[src/rtl/mem_port_arbiter.sv]
// mem_port_arbiter: shares one single-ported I/D memory between the fetch port and the load/store port.
// Define MEM_ARB_TIMEOUT_EN to add a watchdog that aborts a stuck access and sets a sticky bus_err.
module mem_port_arbiter #(
    parameter int AW             = 32,
    parameter int DW             = 32,
    parameter int IF_STARVE_MAX  = 4,
    parameter int TIMEOUT_CYCLES = 64
) (
    input  logic              clk,
    input  logic              rst_n,
    input  logic              if_req,
    input  logic [AW-1:0]     if_addr,
    output logic [DW-1:0]     if_rdata,
    output logic              if_ready,
    input  logic              dm_req,
    input  logic              dm_we,
    input  logic [AW-1:0]     dm_addr,
    input  logic [DW-1:0]     dm_wdata,
    input  logic [DW/8-1:0]   dm_wstrb,
    output logic [DW-1:0]     dm_rdata,
    output logic              dm_ready,
    output logic              stall_if,
    output logic              stall_dm,
    output logic              mem_req,
    output logic              mem_we,
    output logic [AW-1:0]     mem_addr,
    output logic [DW-1:0]     mem_wdata,
    output logic [DW/8-1:0]   mem_wstrb,
    input  logic              mem_ack,
    input  logic [DW-1:0]     mem_rdata,
    output logic              bus_err
);

    typedef enum logic [1:0] {S_IDLE, S_BUSY_IF, S_BUSY_DM} state_e;

    localparam int         SW         = DW / 8;
    localparam logic [3:0] STARVE_MAX = 4'(IF_STARVE_MAX);

    if (DW % 8 != 0 || IF_STARVE_MAX < 1 || IF_STARVE_MAX > 15 || TIMEOUT_CYCLES < 2) begin : g_bad_params
        $error("mem_port_arbiter: illegal parameter combination");
    end

    state_e          state_q, state_d;
    logic            mem_req_q, mem_req_d;
    logic            mem_we_q, mem_we_d;
    logic [AW-1:0]   mem_addr_q, mem_addr_d;
    logic [DW-1:0]   mem_wdata_q, mem_wdata_d;
    logic [SW-1:0]   mem_wstrb_q, mem_wstrb_d;
    logic [3:0]      starve_q, starve_d;
    logic            tmo_hit;
    logic            done;

    // An access ends on the memory ack, or on a watchdog abort when that feature is built in.
    assign done = mem_ack | tmo_hit;

    always_comb begin
        // NOTE: every next-state signal gets its default first, so no path through the case infers a latch.
        state_d     = state_q;
        mem_req_d   = mem_req_q;
        mem_we_d    = mem_we_q;
        mem_addr_d  = mem_addr_q;
        mem_wdata_d = mem_wdata_q;
        mem_wstrb_d = mem_wstrb_q;
        starve_d    = starve_q;
        unique case (state_q)
            S_IDLE: begin
                if (dm_req && (!if_req || (starve_q < STARVE_MAX))) begin
                    state_d     = S_BUSY_DM;
                    mem_req_d   = 1'b1;
                    mem_we_d    = dm_we;
                    mem_addr_d  = dm_addr;
                    mem_wdata_d = dm_wdata;
                    mem_wstrb_d = dm_wstrb;
                    if (!if_req)
                        starve_d = '0;
                    else if (starve_q != 4'hF)
                        starve_d = starve_q + 4'd1;
                end else if (if_req) begin
                    state_d     = S_BUSY_IF;
                    mem_req_d   = 1'b1;
                    mem_we_d    = 1'b0;
                    mem_addr_d  = if_addr;
                    mem_wdata_d = '0;
                    mem_wstrb_d = '0;
                    starve_d    = '0;
                end else begin
                    mem_req_d   = 1'b0;
                end
            end
            S_BUSY_IF, S_BUSY_DM: begin
                if (done) begin
                    state_d   = S_IDLE;
                    mem_req_d = 1'b0;
                end
            end
            default: begin
                state_d   = S_IDLE;
                mem_req_d = 1'b0;
            end
        endcase
    end

    always_ff @(posedge clk or negedge rst_n) begin
        if (!rst_n) begin
            state_q     <= S_IDLE;
            mem_req_q   <= 1'b0;
            mem_we_q    <= 1'b0;
            mem_addr_q  <= '0;
            mem_wdata_q <= '0;
            mem_wstrb_q <= '0;
            starve_q    <= '0;
        end else begin
            // NOTE: non-blocking assignments so every flop samples pre-edge values regardless of statement order.
            state_q     <= state_d;
            mem_req_q   <= mem_req_d;
            mem_we_q    <= mem_we_d;
            mem_addr_q  <= mem_addr_d;
            mem_wdata_q <= mem_wdata_d;
            mem_wstrb_q <= mem_wstrb_d;
            starve_q    <= starve_d;
        end
    end

`ifdef MEM_ARB_TIMEOUT_EN
    localparam int TW = $clog2(TIMEOUT_CYCLES);

    logic [TW-1:0] tmo_q, tmo_d;
    logic          bus_err_q, bus_err_d;

    // A same-cycle ack beats the watchdog, so the abort only fires while mem_ack is low.
    assign tmo_hit   = (state_q != S_IDLE) && !mem_ack && (tmo_q == TW'(TIMEOUT_CYCLES - 1));
    assign tmo_d     = (state_q == S_IDLE || done) ? '0 : tmo_q + TW'(1);
    assign bus_err_d = bus_err_q | tmo_hit;

    always_ff @(posedge clk or negedge rst_n) begin
        if (!rst_n) begin
            tmo_q     <= '0;
            bus_err_q <= 1'b0;
        end else begin
            tmo_q     <= tmo_d;
            bus_err_q <= bus_err_d;
        end
    end

    assign bus_err = bus_err_q;
`else
    assign tmo_hit = 1'b0;
    assign bus_err = 1'b0;
`endif

    assign if_ready  = (state_q == S_BUSY_IF) && done;
    assign dm_ready  = (state_q == S_BUSY_DM) && done;
    // Read data is forced to zero outside an acked cycle, which also covers a watchdog abort.
    assign if_rdata  = ((state_q == S_BUSY_IF) && mem_ack) ? mem_rdata : '0;
    assign dm_rdata  = ((state_q == S_BUSY_DM) && mem_ack) ? mem_rdata : '0;
    assign stall_if  = if_req & ~if_ready;
    assign stall_dm  = dm_req & ~dm_ready;

    assign mem_req   = mem_req_q;
    assign mem_we    = mem_we_q;
    assign mem_addr  = mem_addr_q;
    assign mem_wdata = mem_wdata_q;
    assign mem_wstrb = mem_wstrb_q;

endmodule
[config.mk]
export PLATFORM = asap7
export DESIGN_NAME = mem_port_arbiter
export DESIGN_NICKNAME = d
export VERILOG_FILES = /design/src/rtl/mem_port_arbiter.sv
export SDC_FILE = /design/constraint.sdc
export NUM_CORES = 1
export LEC_CHECK = 0
export ABC_AREA = 1
export BUFFER_PORTS_ARGS = -buffer_cell BUFx2_ASAP7_75t_R
export CAP_MARGIN = 20
export CORE_UTILIZATION = 44
export CORNER = TC
export CTS_CLUSTER_DIAMETER = 15
export DETAILED_ROUTE_END_ITERATION = 10
export PLACE_DENSITY_LB_ADDON = 0.3
export SETUP_SLACK_MARGIN = 50.0
export SLEW_MARGIN = 10
export SYNTH_ARGS = -nofsm -noshare
export SYNTH_HDL_FRONTEND = slang
export SYNTH_SLANG_ARGS = --single-unit
[constraint.sdc]
# times in ps, capacitances in fF
create_clock -name clk -period 230 [get_ports clk]
set_input_delay 23 -clock clk [delete_from_list [all_inputs] [get_ports clk]]
set_output_delay 23 -clock clk [all_outputs]
set_load 5 [all_outputs]
# --- After elaboration in Yosys (flattened, before gate mapping) ---
# Index checks and enable logic that the tools add are counted.
word_totals:
  inputBits: 138
  regBits: 76
  output_inout_bits: 139
  wordCells: 51
op_classes:
  bitwise: 4
  mux: 21
  n_addsub: 1
  n_eq_ne: 6
  n_lt_le_gt_ge: 1
  n_reduce_logical: 11
ops:
  columns: ["op", "n"]
  rows:
  - ["$mux W32", 6]
  - ["$mux W4", 5]
  - ["$mux W2", 3]
  - ["$mux W1", 5]
  - ["$add A4 B1 Y4 const B", 1]
  - ["$lt A4 B3 Y1 const B", 1]
  - ["$ne A4 B4 Y1 const B", 1]
  - ["$pmux W2 S2", 1]
  - ["$reduce_and A2 Y1", 2]
  - ["$logic_and A1 B1 Y1", 3]
  - ["$ne A3 B2 Y1 const B", 1]
  - ["$ne A3 B3 Y1 const B", 1]
  - ["$reduce_and A3 Y1", 1]
  - ["$and A1 B1 Y1", 2]
  - ["$eq A2 B1 Y1 const B", 1]
  - ["$eq A2 B2 Y1 const B", 1]
  - ["$logic_not A2 Y1", 1]
  - ["$ne A2 B2 Y1 const B", 1]
  - ["$not A1 Y1", 2]
  - ["$pmux W1 S2", 1]
  - ["$reduce_bool A2 Y1", 1]
  - ["$reduce_or A2 Y1", 1]
  - ["$logic_not A1 Y1", 1]
  - ["$logic_or A1 B1 Y1", 1]

# --- Depth between registers and ports, before layout ---
depth:
  depth_word: 5
  ltp_mapped: 8

# --- Worst setup path after synthesis ---
# OpenSTA, ideal clock, no wires.
synth_path:
  path_kind: "reg2reg"
  from: "register state_q[1]"
  to: "register mem_addr_q[22] (netlist: mem_addr[22])"
  t_arrival_ps: 209.6
  required_time_ps: 203.2
  setup_time_ps: 26.8
  slack_ps: -6.4
  period_less_slack_ps: 236.4
  path_stages_with_launch: 8
  path_cell_list: "DFFASRHQNx1 > NAND2x1 > NOR2x2 > INVx2 > BUFx6f > BUFx6f > NAND2x1 > OAI21x1"
synth_between:
  elab_chain_cells: 2
synth_rtl:
  columns: ["item", "line", "text"]
  rows:
  - ["start: declaration", "43", "state_e state_q, state_d;"]
  - ["start signal: assignment", "114", "state_q <= state_d;"]
  - ["$logic_not A2 Y1", "65", "unique case (state_q)"]
  - ["$reduce_and A2 Y1 (no source line)", null, null]
  - ["end signal: assignment", "117", "mem_addr_q <= mem_addr_d;"]
  - ["end: declaration", "46", "logic [AW-1:0] mem_addr_q, mem_addr_d;"]
# Every way passes these cells.
# A chain may end at the register's enable or synchronous reset.

# --- Worst setup path in the final report ---
layout_path:
  from: "register state_q[1]"
  to: "output port if_rdata[22]"
layout_between:
  elab_chain_cells: 3
layout_rtl:
  columns: ["item", "line", "text"]
  rows:
  - ["$eq A2 B1 Y1", "154", "assign if_rdata = ((state_q == S_BUSY_IF) && mem_ack) ? mem_rdata : '0;"]
  - ["$logic_and A1 B1 Y1", "154", null]
  - ["$mux W32", "154", null]
  - ["end: declaration", "13", "output logic [DW-1:0] if_rdata,"]
# Every way passes these cells.

==> results.txt <==
In this run the core area contains 47 standard-cell rows. The peak clock frequency supported by timing is around 3600 MHz. The area enclosed by the die boundary came out at around 220 um^2. For this design, the slowest cell found on the critical path is DFFASRHQNx1_ASAP7_75t_R.

The checks that failed: negative setup slack. The post-route non-filler standard cell count came out at about 1.3k. The wire length per cell came out at 2.13 um. The tree is rooted in a BUFx4_ASAP7_75t_R.

The region available for standard cell placement spans 162 um^2. The starting density of the core came out at between 40% and 50%. The post-detailed-route via-to-cell ratio came out at roughly 6. The number of buffer and inverter instances along the worst setup path came out at 3. The M4 demand-to-capacity share in global routing is 4.58%. Data on the critical path is required at its endpoint by 207 ps. The quantity of I/O buffers inserted on ports came out at about 280. The total clock buffers created by CTS came out at 9. The number of setup violations in the final report came out at between 100 and 150. Wires add up to about 2.9 mm. The power after layout came out at about 3800 uW. Final hold analysis gives a worst-case slack of ~6.3 ps.

TritonCTS built the clock tree. The relative slew slack came out at between 60 and 70%. No sink is reached through more buffers than the 2 on the longest clock path.

The transition time at the pin with the least slew margin came out at about 100 ps. The fraction of layout cells with a size suffix above 1 is ~62%. Sequential elements use 39.1% of the synthesized area. Counting tap cells, the placed design contains a total of ~1.1k instances. The startpoint-to-endpoint class of the critical path is reg -> out. Among the stages of the critical path, the cell type that occurs most often is BUFx6f_ASAP7_75t_R. The maximum vdd drop is roughly 10000 uV. The worst setup path is captured at a primary output.

At the worst endpoint, the arrival time is 256 ps. The total routing usage reported by global routing came out at 14.6%. The global routing M3 resource utilization is between 30 and 40%.

The critical path goes through BUFx3 > AND3x4 > BUFx6f > AND2x2 > BUFx6f. Clock skew on the completed layout was measured at ~3.7 ps. In this design, the stage delay of the slowest critical-path cell is 65 ps. The Yosys warning count is 1. The final max-slew violation count is 0. Measured along the x axis, the die boundary spans around 15 um. STA classifies the critical path startpoint as a register.

The worst path setup slack after routing is -49.4 ps. The run finished, with violations left. The leading cell type in the layout, fill and taps excluded is BUFx2_ASAP7_75t_R. The H-tree was split into 3 levels.

The number of DRC violations after detailed routing is 0. Counting flops and latches in the post-synthesis netlist gives between 70 and 80. The post-synthesis cell count is 617. Across the run, the number of max-cap violations was 0. The global-route wire length before repair came out at about 4.1 mm. Setup repair after global routing could not meet its margin everywhere.

The first TritonRoute pass finished after 4 iterations. The minimum period implied by the final worst setup slack is roughly 280 ps. The number of primary I/O pins is around 280. The last weighted congestion value of the routability-driven placer is around 0.58.

The final cell utilization of the core is 87.2%. The final cycle utilization of the critical path came out at 121%. In this run the worst path has a maximum fanout of 9.

Entering global routing, the biggest net connects 38 pins. The clock-pin slew on the worst setup and hold paths came out at between 20 and 30 ps. The netlist area before placement is approximately 73 um^2. The tightest min-delay check is of the in -> reg type. From synthesis to final layout, the design area changed by 95.1%.

The number of nets with antenna violations after detailed routing is 0. Clock latency on the worst-skew pair, taken at its later pin, is about 64 ps. A synthesized cell averages about 0.12 um^2. Leaving out fill and tap cells, the most frequent cells in the layout are 280 x BUFx2_ASAP7_75t_R, 152 x BUFx6f_ASAP7_75t_R, 131 x BUFx3_ASAP7_75t_R.

The static leakage is between 0.1 and 0.15 uW. The number of clock sinks is 75. The power per cell area is 27200 nW/um^2. The overall via count from detail_route is just over 8k. The number of global-route vias before repair came out at between 7k and 8k. The detailed router finished its first iteration with around 110 violations. The M2 track demand over resource is 27.1%.

The HPWL after detailed placement came out at 1.48 mm. The net count of the finished layout came out at approximately 1.4k. The die boundary height came out at around 15 um. The number of antenna diodes in the final layout is 0.

The remaining global-route overflow is 0. The layer flagged by global routing as most heavily used is M3. The count of final hold-check violations came to 0. Grouping stages by cell kind, the critical path spends the most delay in buffers and inverters.

In this run, distinct cell masters in the synthesized netlist total 20.
-- layout make-up --
cell class                      instances  area (um^2)
Fill cell                             587         20.7
Multi-Input combinational cell        325         38.0
Inverter                              180         8.70
Tap cell                               94         2.74
Clock inverter                          4        0.292
Sequential cell                        75         28.4
Timing Repair inverter                  2        0.233
Clock buffer                           11         1.30
Tie cell                               76         3.32
Timing Repair Buffer                  581         58.6
-- kinds of logic after synthesis --
group | Yosys count | synth area share (%)
buf+inv | 215 | 15.6
simple gates | 183 | 22.4
compound gates | 142 | 22.8
flops | 75 | 39.1
other cells | 2 | 0.120
-- tightest hold or removal path: cells and delay by family --
family | cells | cell delay [ps]
buf+inv | 4 | 58
compound gates | 1 | 9
-- per-layer routing --
layer  vias to the layer above  wire [um]
M7                           -          0
M6                           0          0
M5                           0        204
M4                         185        277
M3                         672       1550
M2                        4233        842
M1                        2973          -
-- timing repair --
item | 4_1_cts | 5_1_grt
setup buffers | 77 | 38
gates cloned | 13 | 2
gates resized for setup | 558 | 33
pin swaps | 1 | 40
setup endpoints to repair | 213 | 213
hold buffers | 143 | 0
hold endpoints to repair | 84 | 0
-- report_power, final --
part	total (uW)	internal, uW	switching, uW	leakage (uW)
Clock	249	110	139	0.00193
Sequential	726	633	92.9	0.0127
Combinational	2870	1420	1450	0.126
-- flip-flops by register name, indices dropped and copies added (netlist names) --
name       flops
state_q        2
starve_q       3
mem_wdata     32
mem_addr      32
mem_wstrb      4
mem_we         1
mem_req        1
-- path summary, 6_finish.rpt --
kind / from / to / slack, ps / cells after the start
min in group asynchronous: rst_n / mem_addr[20] / 13 / 4
min: dm_wdata[9] / mem_wdata[9] / 6 / 5
max: state_q[1] / if_rdata[22] / -49 / 5
min reg2reg: starve_q[0] / starve_q[0] / 64 / 1
max in group asynchronous: rst_n / mem_wdata[10] / 179 / 4
max reg2reg: state_q[0] / mem_wdata[14] / -36 / 10
-- cells in the mapped netlist, drive strengths merged --
master	count	area share, %
TIELO	1	0.060
INV	180	11
OR3	2	0.24
BUF	35	4.7
DFFASRHQN	75	39
OAI21	72	12
NAND2	77	9.4
AND2	65	7.8
AND3	2	0.24
TIEHI	1	0.060
NOR2	37	4.6
AOI21	67	11
AO21	2	0.24
OAI22	1	0.20
-- through the flow --
stage	setup TNS [ps]	setup slack, ps	instance area [um^2]
floorplan	-79.9	-3.68	77.3
global placement	0	1.48	99.8
detailed placement	-25.2	-3.12	99.8
CTS	-4576	-45.4	137
global route	-5960	-57.1	142
finish	-4950	-49.4	142
(Power assumes the default switching activity.)
